[config.mk]
export PLATFORM = asap7
export DESIGN_NAME = mem_port_arbiter_flat
export DESIGN_NICKNAME = d
export VERILOG_FILES = /design/src/rtl/mem_port_arbiter_if.sv /design/src/rtl/mem_port_arbiter.sv /design/src/flat_wrapper.sv
export SDC_FILE = /design/constraint.sdc
export NUM_CORES = 1
export LEC_CHECK = 0
export BUFFER_PORTS_ARGS = -buffer_cell BUFx2_ASAP7_75t_R
export CORE_ASPECT_RATIO = 0.75
export CORE_UTILIZATION = 45
export CORNER = TC
export DETAILED_ROUTE_END_ITERATION = 8
export GPL_ROUTABILITY_DRIVEN = 0
export PLACE_DENSITY = 0.81
export SETUP_SLACK_MARGIN = 5.0
export SLEW_MARGIN = 0
export SYNTH_ARGS = -nofsm -noshare
export SYNTH_HDL_FRONTEND = slang
export SYNTH_SLANG_ARGS = --single-unit
[constraint.sdc]
# times in ps, capacitances in fF
create_clock -name clk -period 380 [get_ports clk]
set_clock_uncertainty 5 [all_clocks]
set_input_delay 114 -clock clk [delete_from_list [all_inputs] [get_ports clk]]
set_output_delay 114 -clock clk [all_outputs]
set_load 5 [all_outputs]
[src/rtl/mem_port_arbiter_if.sv]
// Bundle of the fetch port, data port and shared-memory signals around the arbiter.
// The arbiter takes the slave view; the requesters plus memory take the master view.
interface mem_port_arbiter_if;
  logic        if_req;
  logic [31:0] if_addr;
  logic        if_gnt;
  logic        if_rvalid;
  logic [31:0] if_rdata;

  logic        dm_req;
  logic        dm_we;
  logic [31:0] dm_addr;
  logic [31:0] dm_wdata;
  logic        dm_gnt;
  logic        dm_rvalid;
  logic [31:0] dm_rdata;

  logic        mem_req;
  logic        mem_we;
  logic [31:0] mem_addr;
  logic [31:0] mem_wdata;
  logic        mem_ready;
  logic        mem_rvalid;
  logic [31:0] mem_rdata;

  logic        busy;
  logic        err_spurious;

  modport slave (
    input  if_req, if_addr, dm_req, dm_we, dm_addr, dm_wdata,
           mem_ready, mem_rvalid, mem_rdata,
    output if_gnt, if_rvalid, if_rdata, dm_gnt, dm_rvalid, dm_rdata,
           mem_req, mem_we, mem_addr, mem_wdata, busy, err_spurious
  );

  modport master (
    output if_req, if_addr, dm_req, dm_we, dm_addr, dm_wdata,
           mem_ready, mem_rvalid, mem_rdata,
    input  if_gnt, if_rvalid, if_rdata, dm_gnt, dm_rvalid, dm_rdata,
           mem_req, mem_we, mem_addr, mem_wdata, busy, err_spurious
  );
endinterface

[src/rtl/mem_port_arbiter.sv]
// Two-port (fetch / data) arbiter in front of a single-port memory with one
// outstanding transaction; data wins by default, fetch is protected from starvation.
module mem_port_arbiter #(
  parameter int STARVE_LIMIT = 4
) (
  input logic               clk,
  input logic               reset,
  mem_port_arbiter_if.slave bus
);
  localparam int CNT_W = (STARVE_LIMIT < 1) ? 1 : $clog2(STARVE_LIMIT + 1);
  localparam logic [CNT_W-1:0] LIMIT = CNT_W'(STARVE_LIMIT);

  typedef enum logic [1:0] {
    IDLE  = 2'd0,
    ISSUE = 2'd1,
    WAIT  = 2'd2
  } state_t;

  state_t           state;
  state_t           state_nxt;

  logic             owner_if;
  logic             lat_we;
  logic [31:0]      lat_addr;
  logic [31:0]      lat_wdata;
  logic [CNT_W-1:0] starve_cnt;

  logic             capture;
  logic             pick_if;
  logic             accept;

  logic             if_rvalid_q;
  logic             dm_rvalid_q;
  logic [31:0]      if_rdata_q;
  logic [31:0]      dm_rdata_q;
  logic             err_q;

  always_comb begin
    pick_if = bus.if_req && (!bus.dm_req || (starve_cnt == LIMIT));
    capture = (state == IDLE) && (bus.if_req || bus.dm_req);
    accept  = (state == ISSUE) && bus.mem_ready;
  end

  always_ff @(posedge clk) begin
    if (reset) state <= IDLE;
    else       state <= state_nxt;
  end

  always_comb begin
    state_nxt = state;
    unique case (state)
      IDLE:    if (capture) state_nxt = ISSUE;
      ISSUE:   if (accept) state_nxt = lat_we ? IDLE : WAIT;
      WAIT:    if (bus.mem_rvalid) state_nxt = IDLE;
      default: state_nxt = IDLE;
    endcase
  end

  // Grants are combinational so the requester sees acceptance in the memory's ready cycle.
  always_comb begin
    bus.mem_req      = (state == ISSUE);
    bus.mem_we       = lat_we;
    bus.mem_addr     = lat_addr;
    bus.mem_wdata    = lat_wdata;
    bus.if_gnt       = accept && owner_if;
    bus.dm_gnt       = accept && !owner_if;
    bus.busy         = (state != IDLE);
    bus.if_rvalid    = if_rvalid_q;
    bus.dm_rvalid    = dm_rvalid_q;
    bus.if_rdata     = if_rdata_q;
    bus.dm_rdata     = dm_rdata_q;
    bus.err_spurious = err_q;
  end

  // Payload is taken once at capture and never re-sampled, so a dropped request still completes.
  always_ff @(posedge clk) begin
    if (reset) begin
      owner_if   <= 1'b0;
      lat_we     <= 1'b0;
      lat_addr   <= '0;
      lat_wdata  <= '0;
      starve_cnt <= '0;
    end else if (capture) begin
      owner_if <= pick_if;
      if (pick_if) begin
        lat_we     <= 1'b0;
        lat_addr   <= bus.if_addr;
        lat_wdata  <= '0;
        starve_cnt <= '0;
      end else begin
        lat_we    <= bus.dm_we;
        lat_addr  <= bus.dm_addr;
        lat_wdata <= bus.dm_wdata;
        if (!bus.if_req)             starve_cnt <= '0;
        else if (starve_cnt != LIMIT) starve_cnt <= starve_cnt + CNT_W'(1);
      end
    end
  end

  // A response outside WAIT has no owner (e.g. left over from a reset) and is only flagged.
  always_ff @(posedge clk) begin
    if (reset) begin
      if_rvalid_q <= 1'b0;
      dm_rvalid_q <= 1'b0;
      if_rdata_q  <= '0;
      dm_rdata_q  <= '0;
      err_q       <= 1'b0;
    end else begin
      if_rvalid_q <= 1'b0;
      dm_rvalid_q <= 1'b0;
      if (bus.mem_rvalid) begin
        if (state == WAIT) begin
          if (owner_if) begin
            if_rdata_q  <= bus.mem_rdata;
            if_rvalid_q <= 1'b1;
          end else begin
            dm_rdata_q  <= bus.mem_rdata;
            dm_rvalid_q <= 1'b1;
          end
        end else begin
          err_q <= 1'b1;
        end
      end
    end
  end
endmodule

[src/flat_wrapper.sv]
// flat-port wrapper written by rule: the top's interface ports become plain ports
module mem_port_arbiter_flat 
#(
  parameter int STARVE_LIMIT = 4
)
  (clk, reset, bus_if_req, bus_if_addr, bus_dm_req, bus_dm_we, bus_dm_addr, bus_dm_wdata, bus_mem_ready, bus_mem_rvalid, bus_mem_rdata, bus_if_gnt, bus_if_rvalid, bus_if_rdata, bus_dm_gnt, bus_dm_rvalid, bus_dm_rdata, bus_mem_req, bus_mem_we, bus_mem_addr, bus_mem_wdata, bus_busy, bus_err_spurious);
  mem_port_arbiter_if bus_i ();
  input logic clk;
  input logic reset;
  input wire logic [$bits(bus_i.if_req)-1:0] bus_if_req;
  input wire logic [$bits(bus_i.if_addr)-1:0] bus_if_addr;
  input wire logic [$bits(bus_i.dm_req)-1:0] bus_dm_req;
  input wire logic [$bits(bus_i.dm_we)-1:0] bus_dm_we;
  input wire logic [$bits(bus_i.dm_addr)-1:0] bus_dm_addr;
  input wire logic [$bits(bus_i.dm_wdata)-1:0] bus_dm_wdata;
  input wire logic [$bits(bus_i.mem_ready)-1:0] bus_mem_ready;
  input wire logic [$bits(bus_i.mem_rvalid)-1:0] bus_mem_rvalid;
  input wire logic [$bits(bus_i.mem_rdata)-1:0] bus_mem_rdata;
  output wire logic [$bits(bus_i.if_gnt)-1:0] bus_if_gnt;
  output wire logic [$bits(bus_i.if_rvalid)-1:0] bus_if_rvalid;
  output wire logic [$bits(bus_i.if_rdata)-1:0] bus_if_rdata;
  output wire logic [$bits(bus_i.dm_gnt)-1:0] bus_dm_gnt;
  output wire logic [$bits(bus_i.dm_rvalid)-1:0] bus_dm_rvalid;
  output wire logic [$bits(bus_i.dm_rdata)-1:0] bus_dm_rdata;
  output wire logic [$bits(bus_i.mem_req)-1:0] bus_mem_req;
  output wire logic [$bits(bus_i.mem_we)-1:0] bus_mem_we;
  output wire logic [$bits(bus_i.mem_addr)-1:0] bus_mem_addr;
  output wire logic [$bits(bus_i.mem_wdata)-1:0] bus_mem_wdata;
  output wire logic [$bits(bus_i.busy)-1:0] bus_busy;
  output wire logic [$bits(bus_i.err_spurious)-1:0] bus_err_spurious;
  assign bus_i.if_req = bus_if_req;
  assign bus_i.if_addr = bus_if_addr;
  assign bus_i.dm_req = bus_dm_req;
  assign bus_i.dm_we = bus_dm_we;
  assign bus_i.dm_addr = bus_dm_addr;
  assign bus_i.dm_wdata = bus_dm_wdata;
  assign bus_i.mem_ready = bus_mem_ready;
  assign bus_i.mem_rvalid = bus_mem_rvalid;
  assign bus_i.mem_rdata = bus_mem_rdata;
  assign bus_if_gnt = bus_i.if_gnt;
  assign bus_if_rvalid = bus_i.if_rvalid;
  assign bus_if_rdata = bus_i.if_rdata;
  assign bus_dm_gnt = bus_i.dm_gnt;
  assign bus_dm_rvalid = bus_i.dm_rvalid;
  assign bus_dm_rdata = bus_i.dm_rdata;
  assign bus_mem_req = bus_i.mem_req;
  assign bus_mem_we = bus_i.mem_we;
  assign bus_mem_addr = bus_i.mem_addr;
  assign bus_mem_wdata = bus_i.mem_wdata;
  assign bus_busy = bus_i.busy;
  assign bus_err_spurious = bus_i.err_spurious;
  mem_port_arbiter #(.STARVE_LIMIT(STARVE_LIMIT)) u_core (.clk(clk), .reset(reset), .bus(bus_i));
endmodule
==> impl_summary.md, run 1 <==
Outcome
The run finished with clean final reports.

Setup path
The biggest cell delay along the critical path is 63 ps. The worst setup path is captured at an output port. The data arrival time of the worst path is 245 ps. The combined buffer and inverter count along the critical path is 2.

Grouping stages by cell kind, the critical path spends the most delay in flip-flops. The start-to-end type of the worst setup path is reg2out. Across all register-to-register paths, the minimum setup slack is between 90 and 100 ps. The highest net fanout along the worst path is 5.

The cell type of the slowest stage on the worst timing path is DFFHQNx2_ASAP7_75t_R. The element type at the critical path start is a flip-flop. Traced cell by cell, the critical path runs through INVx2 -> AND2x2 -> AND3x1 -> BUFx2. The data required time at the worst endpoint is 261 ps.

STA
The time the final worst path needs with I/O delays and setup is about 360 ps. The worst-case headroom to the max-slew limit is 0.501. Setup repair after global routing left no endpoint under its margin. The hold violation count in the final report is 0. The final cycle utilization of the critical path is 0.959. The number of slew-limit violations in the final report is 0.

For this run, the top clock speed supported by timing is between 2000 and 3000 MHz. Setup violations remaining at the end of the flow were counted as 0. The accumulated negative setup slack is 0 ps. The transition time at the pin with the least slew margin is 160 ps.

Cells and area
Relative to the synthesized area, the layout overhead comes to 26.0%. The repair_antennas step left the layout with diodes totalling 0. The non-filler instance count after layout is approximately 1,100. Fill cells in the final layout number between 1,000 and 1,500. The fraction of layout instances using a drive strength above 1 is 0.485. At the end of the flow, the number of nets in the layout was 1,137.

Clock network
The number of hold buffers added after CTS was 0. The root buffer cell is BUFx4_ASAP7_75t_R. The count of H-tree levels built during CTS is 4. Clock tree synthesis found a total of between 100 and 150 sinks. The later-pin clock latency in the skew report is between 80 and 90 ps. The clock-pin slew on the worst setup and hold paths is 16 ps. TritonCTS built the clock tree. In this run, CTS created clock tree buffers numbering 17. The maximum buffer depth of the clock tree is 2.

Routing
The number of nets with antenna violations after routing is 0. The detailed router's first-iteration violation count is 166. The final routed DRC violation total is 0. In the detailed route, the total length drawn on M3 is 817 µm.

The post-detailed-route wirelength per cell is between 1.5 and 2 µm. After detailed routing, the wire length on M2 is slightly below 800 µm. The total vias in the final route is approximately 7,000.

The routed length on M4 is 270 µm. Summed over all layers, the routed wires come to between 1.5 and 2 mm. The average via count per standard cell is between 6 and 7. The count of TritonRoute iterations in the first routing pass is 4.

Yosys
The mapped netlist covers roughly 95 µm². The average cell area after synthesis is about 0.13 µm². In this run, distinct cell masters in the synthesized netlist total 27. The synthesized design contains 138 register bits. The share of the Yosys chip area taken by registers is 0.425.

Of the post-synthesis cell area, the dominant cell type holds 0.425. The yosys synthesis warning count is 1. Synthesis produced ~760 cells. The largest total area in the synthesized netlist belongs to DFFHQNx1_ASAP7_75t_R. When the netlist entered floorplanning its net count stood at approximately 890. By area the synthesized netlist is led by DFFHQNx1_ASAP7_75t_R, NAND2x1_ASAP7_75t_R, OA211x2_ASAP7_75t_R.

Place
The count of port buffers added during placement is 270. The number of placed instances, taps included, is 1,074. Detailed placement finished with a half-perimeter wire length of 1.45 mm.

Power and ir drop
The worst ir drop on vdd is between 6 and 7 mV. The leakage component of the power is roughly 110 nW. The completed layout was analyzed and its total power is 1.23 mW. For this design the ratio of total power to cell area is between 10,000 and 15,000 nW/µm².

Worst hold path
The worst min-delay path class is reg2reg.

Floorplan
The initial cell density of the core is 0.457. The overall die height is around 15 µm. The die covers around 270 µm². The initialized floorplan defines 46 standard-cell rows.

The number of placed I/O pins is 271. The horizontal extent of the die is approximately 19 µm. The floorplan step defined a core boundary enclosing between 200 and 250 µm².

Global route
The global-route wire length before repair is roughly 3.1 mm. Entering global routing, the biggest net connects between 90 and 100 pins. The via count of the first global-routing pass is 6,606. In the global route stage, overall resource usage came out at 0.0884. Summed over all layers, the global routing overflow is 0.

Flow run
The number of violations of the max-capacitance limit is 0.
## stage by stage
stage	utilization	setup WS (ps)	area [µm²]	hold WS, ps
floorplan	-	90.4	94.6	51.4
global placement	0.541	50.4	112	53.5
detailed placement	0.541	49.0	112	54.4
CTS	0.575	13.8	119	52.7
global route	0.575	5.68	119	50.8
finish	0.575	15.6	119	53.8
## per-layer routing
metal / vias up / global-route usage / part of all wire
M1: 2868 / - / -
M2: 3528 / 0.197 / 0.39
M3: 481 / 0.150 / 0.41
M4: 154 / 0.0529 / 0.14
M5: 0 / 0.0383 / 0.064
M6: 0 / 0 / 0
M7: - / 0 / 0
## final timing paths
check,depth (start not counted),endpoint,start
worst max register to register,5,u_core.bus.mem_wdata[18],u_core.starve_cnt[1]
worst min-delay path,1,u_core.starve_cnt[2],u_core.starve_cnt[2]
worst min register to register,1,u_core.starve_cnt[2],u_core.starve_cnt[2]
worst max-delay path,4,bus_if_gnt,u_core.state[0]
## synth_stat cells
cell type	n
BUFx6f_ASAP7_75t_R	7
BUFx3_ASAP7_75t_R	20
BUFx2_ASAP7_75t_R	19
AO21x1_ASAP7_75t_R	35
AO32x1_ASAP7_75t_R	2
BUFx5_ASAP7_75t_R	2
DFFHQNx1_ASAP7_75t_R	138
NAND2x2_ASAP7_75t_R	1
INVx2_ASAP7_75t_R	1
BUFx12f_ASAP7_75t_R	7
OAI22x1_ASAP7_75t_R	33
AOI21x1_ASAP7_75t_R	2
AOI211x1_ASAP7_75t_R	1
NAND2x1_ASAP7_75t_R	98
AND3x1_ASAP7_75t_R	4
NOR2x1_ASAP7_75t_R	35
OA21x2_ASAP7_75t_R	67
AND4x1_ASAP7_75t_R	1
OA211x2_ASAP7_75t_R	66
INVx1_ASAP7_75t_R	173
AND2x2_ASAP7_75t_R	16
BUFx4f_ASAP7_75t_R	1
OR4x1_ASAP7_75t_R	4
AND2x4_ASAP7_75t_R	20
OR3x1_ASAP7_75t_R	1
OA22x2_ASAP7_75t_R	1
XNOR2x2_ASAP7_75t_R	1
## placed cells by master (no fill, tap or decap), types with 18 or more instances in the layout
cell type             Yosys  final
AND2x4_ASAP7_75t_R       20     20
AO21x1_ASAP7_75t_R       35     35
BUFx10_ASAP7_75t_R        0     18
BUFx2_ASAP7_75t_R        19    270
DFFHQNx1_ASAP7_75t_R    138    136
INVx1_ASAP7_75t_R       173    172
NAND2x1_ASAP7_75t_R      98     98
NOR2x1_ASAP7_75t_R       35     35
OA211x2_ASAP7_75t_R      66     66
OA21x2_ASAP7_75t_R       67     67
OAI22x1_ASAP7_75t_R      33     33
## worst reg2reg max path, stage by stage (launching register included)
cell and delay [ps]:
DFFHQNx1_ASAP7_75t_R 69, AND2x2_ASAP7_75t_R 32, AO32x2_ASAP7_75t_R 44, BUFx6f_ASAP7_75t_R 38, OAI22x1_ASAP7_75t_R 55, AND2x4_ASAP7_75t_R 25
## repair_timing
action	4_1_cts	5_1_grt
resized for setup	2	0
setup buffers	1	0
endpoints found under the setup margin	2	0
## report_power, final
part / switching (mW) / total (mW) / internal [mW]
sequential: 0.0132 / 0.480 / 0.467
clock: 0.198 / 0.504 / 0.305
combinational: 0.138 / 0.248 / 0.110
## flip-flops by register name, indices dropped and copies added (netlist names)
register / cells
u_core.bus.if_rdata: 32
u_core.bus.if_rvalid: 1
u_core.bus.dm_rdata: 32
u_core.starve_cnt: 3
u_core.state: 2
u_core.owner_if: 1
u_core.bus.mem_addr: 32
u_core.bus.mem_we: 1
u_core.bus.dm_rvalid: 1
u_core.bus.mem_wdata: 32
u_core.bus.err_spurious: 1
## kinds of logic after synthesis
logic type,after synthesis,share of synthesized area
DFF,138,0.425
xor gates and xnor gates,1,0.00170
buffers and inverters,230,0.148
and+or+nand+nor,180,0.180
AOI/OAI and AO/OA,207,0.245
## final cells by class
class	instances	area, µm²	share of cell area
Timing Repair Buffer	283	21.3	0.179
Multi-Input combinational cell	388	40.4	0.339
Clock inverter	9	1.65	0.0138
Sequential cell	138	40.3	0.338
Inverter	174	7.65	0.0642
Tap cell	92	2.68	0.0225
Clock buffer	23	5.21	0.0437
(Power assumes the default switching activity.)
==> run 2, diff against run 1 <==
==> constraint.sdc (replaced) <==
# times in ps, capacitances in fF
create_clock -name clk -period 380 [get_ports clk]
set_clock_uncertainty 5 [all_clocks]
set_input_delay 76 -clock clk [delete_from_list [all_inputs] [get_ports clk]]
set_output_delay 76 -clock clk [all_outputs]
set_load 5 [all_outputs]
==> run 2 against run 1 <==
Net effect:
- utilization decreased by 0.27 points
- register-to-register slack got worse by 13 ps
- sequential cell count unchanged
- sequential share of layout area increased by 0.13 points
- die area unchanged
- sequential power about the same
- worst setup slack improved by 22 ps
- design area decreased by 0.46%
- total power decreased by 2.5%
- largest power group is now registers
- highest routed layer unchanged
==> impl_summary.md, run 2 (synthesis results as in run 1) <==
Cells and area
The number of antenna repair diodes was 0 (unchanged). The post-synthesis to final-layout area growth is 25.4%. The sequential standard cell area is 40.2 µm² (about the same). The final net count was 1,139 (+0.18%). Leaving out fill and tap cells, the most frequent cells in the layout are BUFx2_ASAP7_75t_R, INVx1_ASAP7_75t_R, DFFHQNx1_ASAP7_75t_R. The multi-input gate area in the final layout is 40.4 µm² (unchanged). The design area is 119 µm² (-0.46%). The commonest non-fill, non-tap cell in the layout is BUFx2_ASAP7_75t_R. The number of fill cells is 1,065 (+0.76%).

The fraction of layout instances using a drive strength above 1 is 0.484 (-0.000953).

Power and ir drop
The worst ir drop on vdd is 8.32 mV (+29%). The part of the power in combinational logic is 0.209 (+0.008). The switching power was 0.340 mW (-2.8%). The power density relative to cell area came to 10,100 nW/µm² (-2.0%). The cell internal power dissipation is 0.862 mW (-2.3%). The clock network fraction of design power was 0.392 (-0.017).

The leakage component of the power is 113 nW (-0.30%). The switching share of total power is 0.283 (-0.00101). The sequential cell fraction of total power is 0.400 (+0.010).

STA
The top achievable clock speed is 2920 MHz (+6.3%). The final setup violation count is 0 (unchanged). The transition time at the pin with the least slew margin is 135 ps (-24.3 ps). Setup repair after global routing left no endpoint under its margin. The final cycle utilization of the critical path is 0.902 (-0.0566). The time the final worst path needs with I/O delays and setup came to 343 ps (-21.5 ps). The worst-case headroom to the max-slew limit is 0.577 (+0.0759). The number of slew-limit violations in the final report is 0 (unchanged). The hold violation count in the final report is 0 (unchanged). The accumulated negative setup slack is 0 ps (unchanged).

Clock network
The CTS buffer count is 17 (unchanged). The total of cells resized after clock tree synthesis is 0 (-2). The maximum buffer depth of the clock tree is 2 (unchanged). The count of H-tree levels built during CTS was 4 (unchanged). The count of hold-fix buffers inserted at cts is 0 (unchanged).

The count of clock tree sinks is 138 (unchanged). The clock-pin slew on the worst setup and hold paths was 16 ps (about the same). The root buffer cell is BUFx4_ASAP7_75t_R. The number of setup buffers added after CTS came to 0 (-1).

The TritonCTS clock tree is done. The later-pin clock latency in the skew report came to 83 ps (about the same).

Worst hold path
The number of cells traversed by the worst hold path is 2 (+1). The hold path endpoint is u_core.starve_cnt[1]. The start point of the worst hold path is reset. The min-delay analysis places its worst path in the category in2reg.

Setup path
The data required time at the worst endpoint is 299 ps (+38 ps). STA classifies the critical path endpoint as an output port. The start-to-end type of the worst setup path is reg2out. The minimum setup slack among reg-to-reg paths is 86 ps (-13 ps). STA classifies the critical path startpoint as a flip-flop. The worst register-to-register path begins at u_core.starve_cnt[1]. The data arrival time of the worst path was 262 ps (+16 ps). The depth of the worst register-to-register path is 5 (unchanged). The highest net fanout along the worst path is 6 (+1). In this run the critical register-to-register path is captured at u_core.bus.mem_addr[4].

Routing
The average via count per standard cell is 6.38 (+0.39%). The total M3 wirelength after detailed routing is 865 µm (+5.9%). The number of nets with antenna violations after routing came to 0 (unchanged). The count of TritonRoute iterations in the first routing pass is 3 (-1). The routed length on M2 was 757 µm (-3.1%).

The post-detailed-route wirelength per cell is 1.83 µm (+1.5%). The total vias in the final route came to 7,071 (+0.57%). The total routed wirelength is 2.03 mm (+1.7%).

The routed length on M4 is 278 µm (+3.0%). The final routed DRC violation total is 0 (unchanged). The detailed router's first-iteration violation count came to 131 (-21%).

Flow run
The number of violations of the max-capacitance limit is 0 (unchanged).

Global route
The pin count of the biggest net entering global routing came to 79 (-19%). The global-route wire length before repair is 3.20 mm (+2.3%). The overall overflow remaining after global route is 0 (unchanged).

The via count of the first global-routing pass is 6,688 (+1.2%). The overall global routing resource usage came to 0.0907 (+0.00231).

Place
The placed instance area is 113 µm² (+0.39%). The count of port buffers added during placement was 270 (unchanged). The half-perimeter wire length of the detailed placement result came to 1.51 mm (+4.1%).

Floorplan
The number of placed I/O pins came to 271 (unchanged). The overall die height is 14.6 µm (unchanged). The initial cell density of the core is 0.457 (unchanged). The horizontal extent of the die is 18.7 µm (unchanged). The core outline area came to 207 µm² (unchanged). The floorplan die area is 273 µm² (unchanged). The row count was 46 (unchanged).

Outcome
The flow ran to the end, and the final reports show no timing, DRC or antenna violations.
## run 2: how the worst max path moves through the flow
stage	from	to	slack, ps	cells past startpoint
floorplan	u_core.state[0]	bus_dm_gnt	128	3
global placement	bus_if_req	u_core.bus.mem_wdata[6]	78	6
detailed placement	bus_if_req	u_core.bus.mem_wdata[7]	75	6
CTS	u_core.state[0]	bus_if_gnt	32	4
global route	u_core.state[0]	bus_dm_gnt	23	4
finish	u_core.state[0]	bus_if_gnt	37	4
## run 2: power groups by stage
stage,sequential (mW),combinational (mW),clock (mW)
6_report,0.480,0.251,0.471
5_1_grt,0.481,0.263,0.488
4_1_cts,0.481,0.252,0.475
3_5_place_dp,0.494,0.251,0
3_3_place_gp,0.494,0.250,0
2_1_floorplan,0.493,0.194,0
## run 2: per-layer routing
metal,share of wire,global-route usage
M7,0,0
M5,0.064,0.0394
M3,0.43,0.160
M6,0,0
M2,0.37,0.197
M4,0.14,0.0521
## run 2: final cells by class
type | count | area share
Clock buffer | 24 | 0.0418
Timing Repair Buffer | 285 | 0.182
Sequential cell | 138 | 0.339
Tap cell | 92 | 0.0226
Multi-Input combinational cell | 388 | 0.341
Clock inverter | 8 | 0.00860
Inverter | 174 | 0.0645
## run 2: through the flow
step / hold WS [ps] / utilization / setup WS [ps] / std cells / total power, mW
floorplan: 51.4 / - / 128 / 756 / 0.687
global placement: 53.4 / 0.543 / 77.8 / 1077 / 0.744
detailed placement: 54.4 / 0.543 / 75.2 / 1077 / 0.745
CTS: 14.5 / 0.572 / 32.5 / 1109 / 1.21
global route: 12.3 / 0.572 / 23.4 / 1109 / 1.23
finish: 17.0 / 0.572 / 37.1 / 1109 / 1.20
## run 2: critical path: stages, from the launching register on
cell and delay (ps):
DFFHQNx1_ASAP7_75t_R 74, INVx2_ASAP7_75t_R 24, AND2x2_ASAP7_75t_R 27, AND3x1_ASAP7_75t_R 24, BUFx2_ASAP7_75t_R 28
==> run 3, diff against run 2 <==
- clock period: 380 -> 430 ps (I/O delays scaled with it)
==> run 3 against run 2 <==
Net effect:
- via count shrank 0.79%
- worst setup slack gained 39 ps
- non-clock buffer count shrank 2
- global-route usage shrank 0.30 points
- largest power group unchanged
- critical endpoint unchanged
- final cell count shrank 0.18%
==> impl_summary.md, run 3 (synthesis results as in run 1) <==
STA
The time the final worst path needs with I/O delays and setup is around 350 ps. Setup repair after global routing left no endpoint under its margin. The worst-case headroom to the max-slew limit is 0.583 (+0.00549). The transition time at the pin with the least slew margin is 134 ps (-1.76 ps). The accumulated negative setup slack is 0 ps (unchanged). Dividing the final minimum period by the clock period gives 0.822. Derived from the worst setup path, the maximum achievable clock frequency is between 2000 and 3000 MHz. The number of slew-limit violations in the final report is 0 (unchanged). The setup slack after layout is 76.5 ps (+39.4 ps). The final setup violation count came to 0 (unchanged). The hold violation count in the final report is 0 (unchanged).

Cells and area
The number of antenna repair diodes is 0 (unchanged). The core utilization of the finished layout is 0.570 (-0.00183). The number of fill cells came to 1,054 (-1.0%). The final net count is 1,137 (-0.18%).

The fraction of layout instances using a drive strength above 1 was 0.483 (-0.00102). The post-synthesis to final-layout area growth is 25.0%. The commonest non-fill, non-tap cell in the layout is BUFx2_ASAP7_75t_R.

In the layout the commonest cells are BUFx2_ASAP7_75t_R, INVx1_ASAP7_75t_R, DFFHQNx1_ASAP7_75t_R. The non-filler instance count after layout is 1,107 (-0.18%).

Setup path
The biggest cell delay along the critical path came to 74 ps (about the same). The data arrival time of the worst path is 262 ps (about the same). The minimum setup slack among reg-to-reg paths was 116 ps (+30 ps).

The signal on the critical path passes through INVx2 -> AND2x2 -> AND3x1 -> BUFx2. The depth of the worst register-to-register path was 5 (unchanged). The terminus of the critical flop-to-flop path is u_core.bus.mem_wdata[6]. The highest net fanout along the worst path is 6 (unchanged). The startpoint identified for the worst register-to-register timing path is u_core.state[1]. STA classifies the critical path endpoint as an output port. The worst setup path is launched from a flip-flop. The data required time at the worst endpoint is 339 ps (+40 ps).

The setup path with the least slack is of type reg2out. The cell type of the slowest stage on the worst timing path is DFFHQNx1_ASAP7_75t_R.

Routing
The number of nets with antenna violations after routing was 0 (unchanged). The post-detailed-route wirelength per cell is 1.81 µm (-1.1%). The total routed wirelength is 2.01 mm (-1.3%). The total M3 wirelength after detailed routing was 819 µm (-5.3%). The routed length on M4 is 286 µm (+2.9%). The total vias in the final route is 7,015 (-0.79%).

The final routed DRC violation total was 0 (unchanged). The routed length on M2 is 762 µm (+0.66%). The count of TritonRoute iterations in the first routing pass is 2 (-1). The average via count per standard cell is 6.34 (-0.61%). The detailed router's first-iteration violation count came to 179 (+37%).

Floorplan
The row count was 46 (unchanged). The number of placed I/O pins is 271 (unchanged). The floorplan die area is 273 µm² (unchanged).

The overall die height came to 14.6 µm (unchanged). The initial cell density of the core is 0.457 (unchanged). The horizontal extent of the die is 18.7 µm (unchanged). The core outline area is 207 µm² (unchanged).

Place
The half-perimeter wire length of the detailed placement result is 1.49 mm (-1.4%). The post-placement worst setup slack was 105 ps (+29.9 ps). The placed cell count came to 1,075 (-0.19%). The count of port buffers added during placement came to 270 (unchanged).

Clock network
The total of cells resized after clock tree synthesis came to 0 (unchanged). The number of setup buffers added after CTS is 0 (unchanged). The later-pin clock latency in the skew report is 83 ps (about the same). The CTS buffer count was 17 (unchanged). The maximum buffer depth of the clock tree is 2 (unchanged). The count of H-tree levels built during CTS was 4 (unchanged). TritonCTS built the clock tree.

The count of clock tree sinks came to 138 (unchanged). The root buffer cell is BUFx4_ASAP7_75t_R. The clock-pin slew on the worst setup and hold paths was 16 ps (about the same).

The count of hold-fix buffers inserted at cts is 0 (unchanged).

Worst hold path
The worst min-delay path class is in2reg. In this run the most critical hold path is launched from reset. The worst hold path terminates at u_core.state[0].

The number of cells traversed by the worst hold path is 2 (unchanged).

Global route
The via count of the first global-routing pass is 6,650 (-0.57%). The overall global routing resource usage is 0.0876 (-0.00304). The global routing M4 resource utilization came to 0.0558 (+0.00363). The busiest layer in global routing is M2. The global-route wire length before repair is 3.10 mm (-3.2%). The pin count of the biggest net entering global routing is 66 (-16%). The M2 demand-to-capacity share in global routing came to 0.193 (-0.00433). The overall overflow remaining after global route is 0 (unchanged).

The M3 track demand over resource came to 0.147 (-0.0123).

Power and ir drop
The leakage component of the power came to 111 nW (-1.9%). The worst ir drop on vdd is 6.07 mV (-27%). The power density relative to cell area is 8490 nW/µm² (-16%).

Flow run
The number of violations of the max-capacitance limit is 0 (unchanged).

Outcome
The run finished with clean final reports.
run 3: cell types whose count changed in the layout (fill, tap and decap cells not counted), moves of 2 or more:
cell / previous run / this run
INVx6_ASAP7_75t_R: 3 / 0
CKINVDCx6p67_ASAP7_75t_R: 0 / 3
INVx3_ASAP7_75t_R: 3 / 5
BUFx24_ASAP7_75t_R: 2 / 0
INVx5_ASAP7_75t_R: 2 / 4
BUFx10_ASAP7_75t_R: 19 / 16
run 3: final cells by class:
| type | instances | area, µm² | share of cell area |
|---|---|---|---|
| repair buffers | 283 | 21.3 | 0.180 |
| well taps | 92 | 2.68 | 0.0227 |
| flip-flops and latches | 138 | 40.2 | 0.340 |
| clock buffers | 19 | 3.56 | 0.0301 |
| clock inverters | 13 | 2.39 | 0.0202 |
| inverters | 174 | 7.65 | 0.0647 |
| multi-input cells | 388 | 40.4 | 0.342 |
run 3: worst max-delay path by stage:
stage	from	to	slack, ps	depth (start not counted)
6_report	u_core.state[0]	bus_if_gnt	77	4
5_1_grt	u_core.state[0]	bus_if_gnt	63	4
4_1_cts	u_core.state[0]	bus_dm_gnt	73	4
3_5_place_dp	bus_if_req	u_core.bus.mem_wdata[6]	105	6
3_3_place_gp	bus_if_req	u_core.bus.mem_wdata[6]	108	6
2_1_floorplan	u_core.state[0]	bus_dm_gnt	168	3
run 3: per-layer routing:
layer | share of wire | vias up
M1 | - | 2868
M2 | 0.38 | 3516
M3 | 0.41 | 477
M4 | 0.14 | 154
M5 | 0.068 | 0
M6 | 0 | 0
M7 | 0 | -
run 3: worst max-delay path: cells and delay by family, from the launching register on:
| family | cells | cell delay [ps] |
|---|---|---|
| DFF | 1 | 74 |
| and+or+nand+nor | 2 | 52 |
| buffers and inverters | 2 | 52 |
run 3: stage by stage:
stage	area [µm²]	total power, mW	hold WS (ps)
3_5_place_dp	112	0.657	53.3
3_3_place_gp	112	0.655	53.4
4_1_cts	118	1.01	25.8
5_1_grt	118	1.03	23.8
6_report	118	1.00	26.7
2_1_floorplan	94.6	0.607	51.4
run 3: power by group:
group | total (mW) | leakage [nW] | switching, mW | internal [mW]
Sequential | 0.425 | 30.7 | 0.0121 | 0.413
Combinational | 0.219 | 73.6 | 0.122 | 0.0973
Clock | 0.361 | 6.87 | 0.173 | 0.188
Total | 1.00 | 111 | 0.307 | 0.697
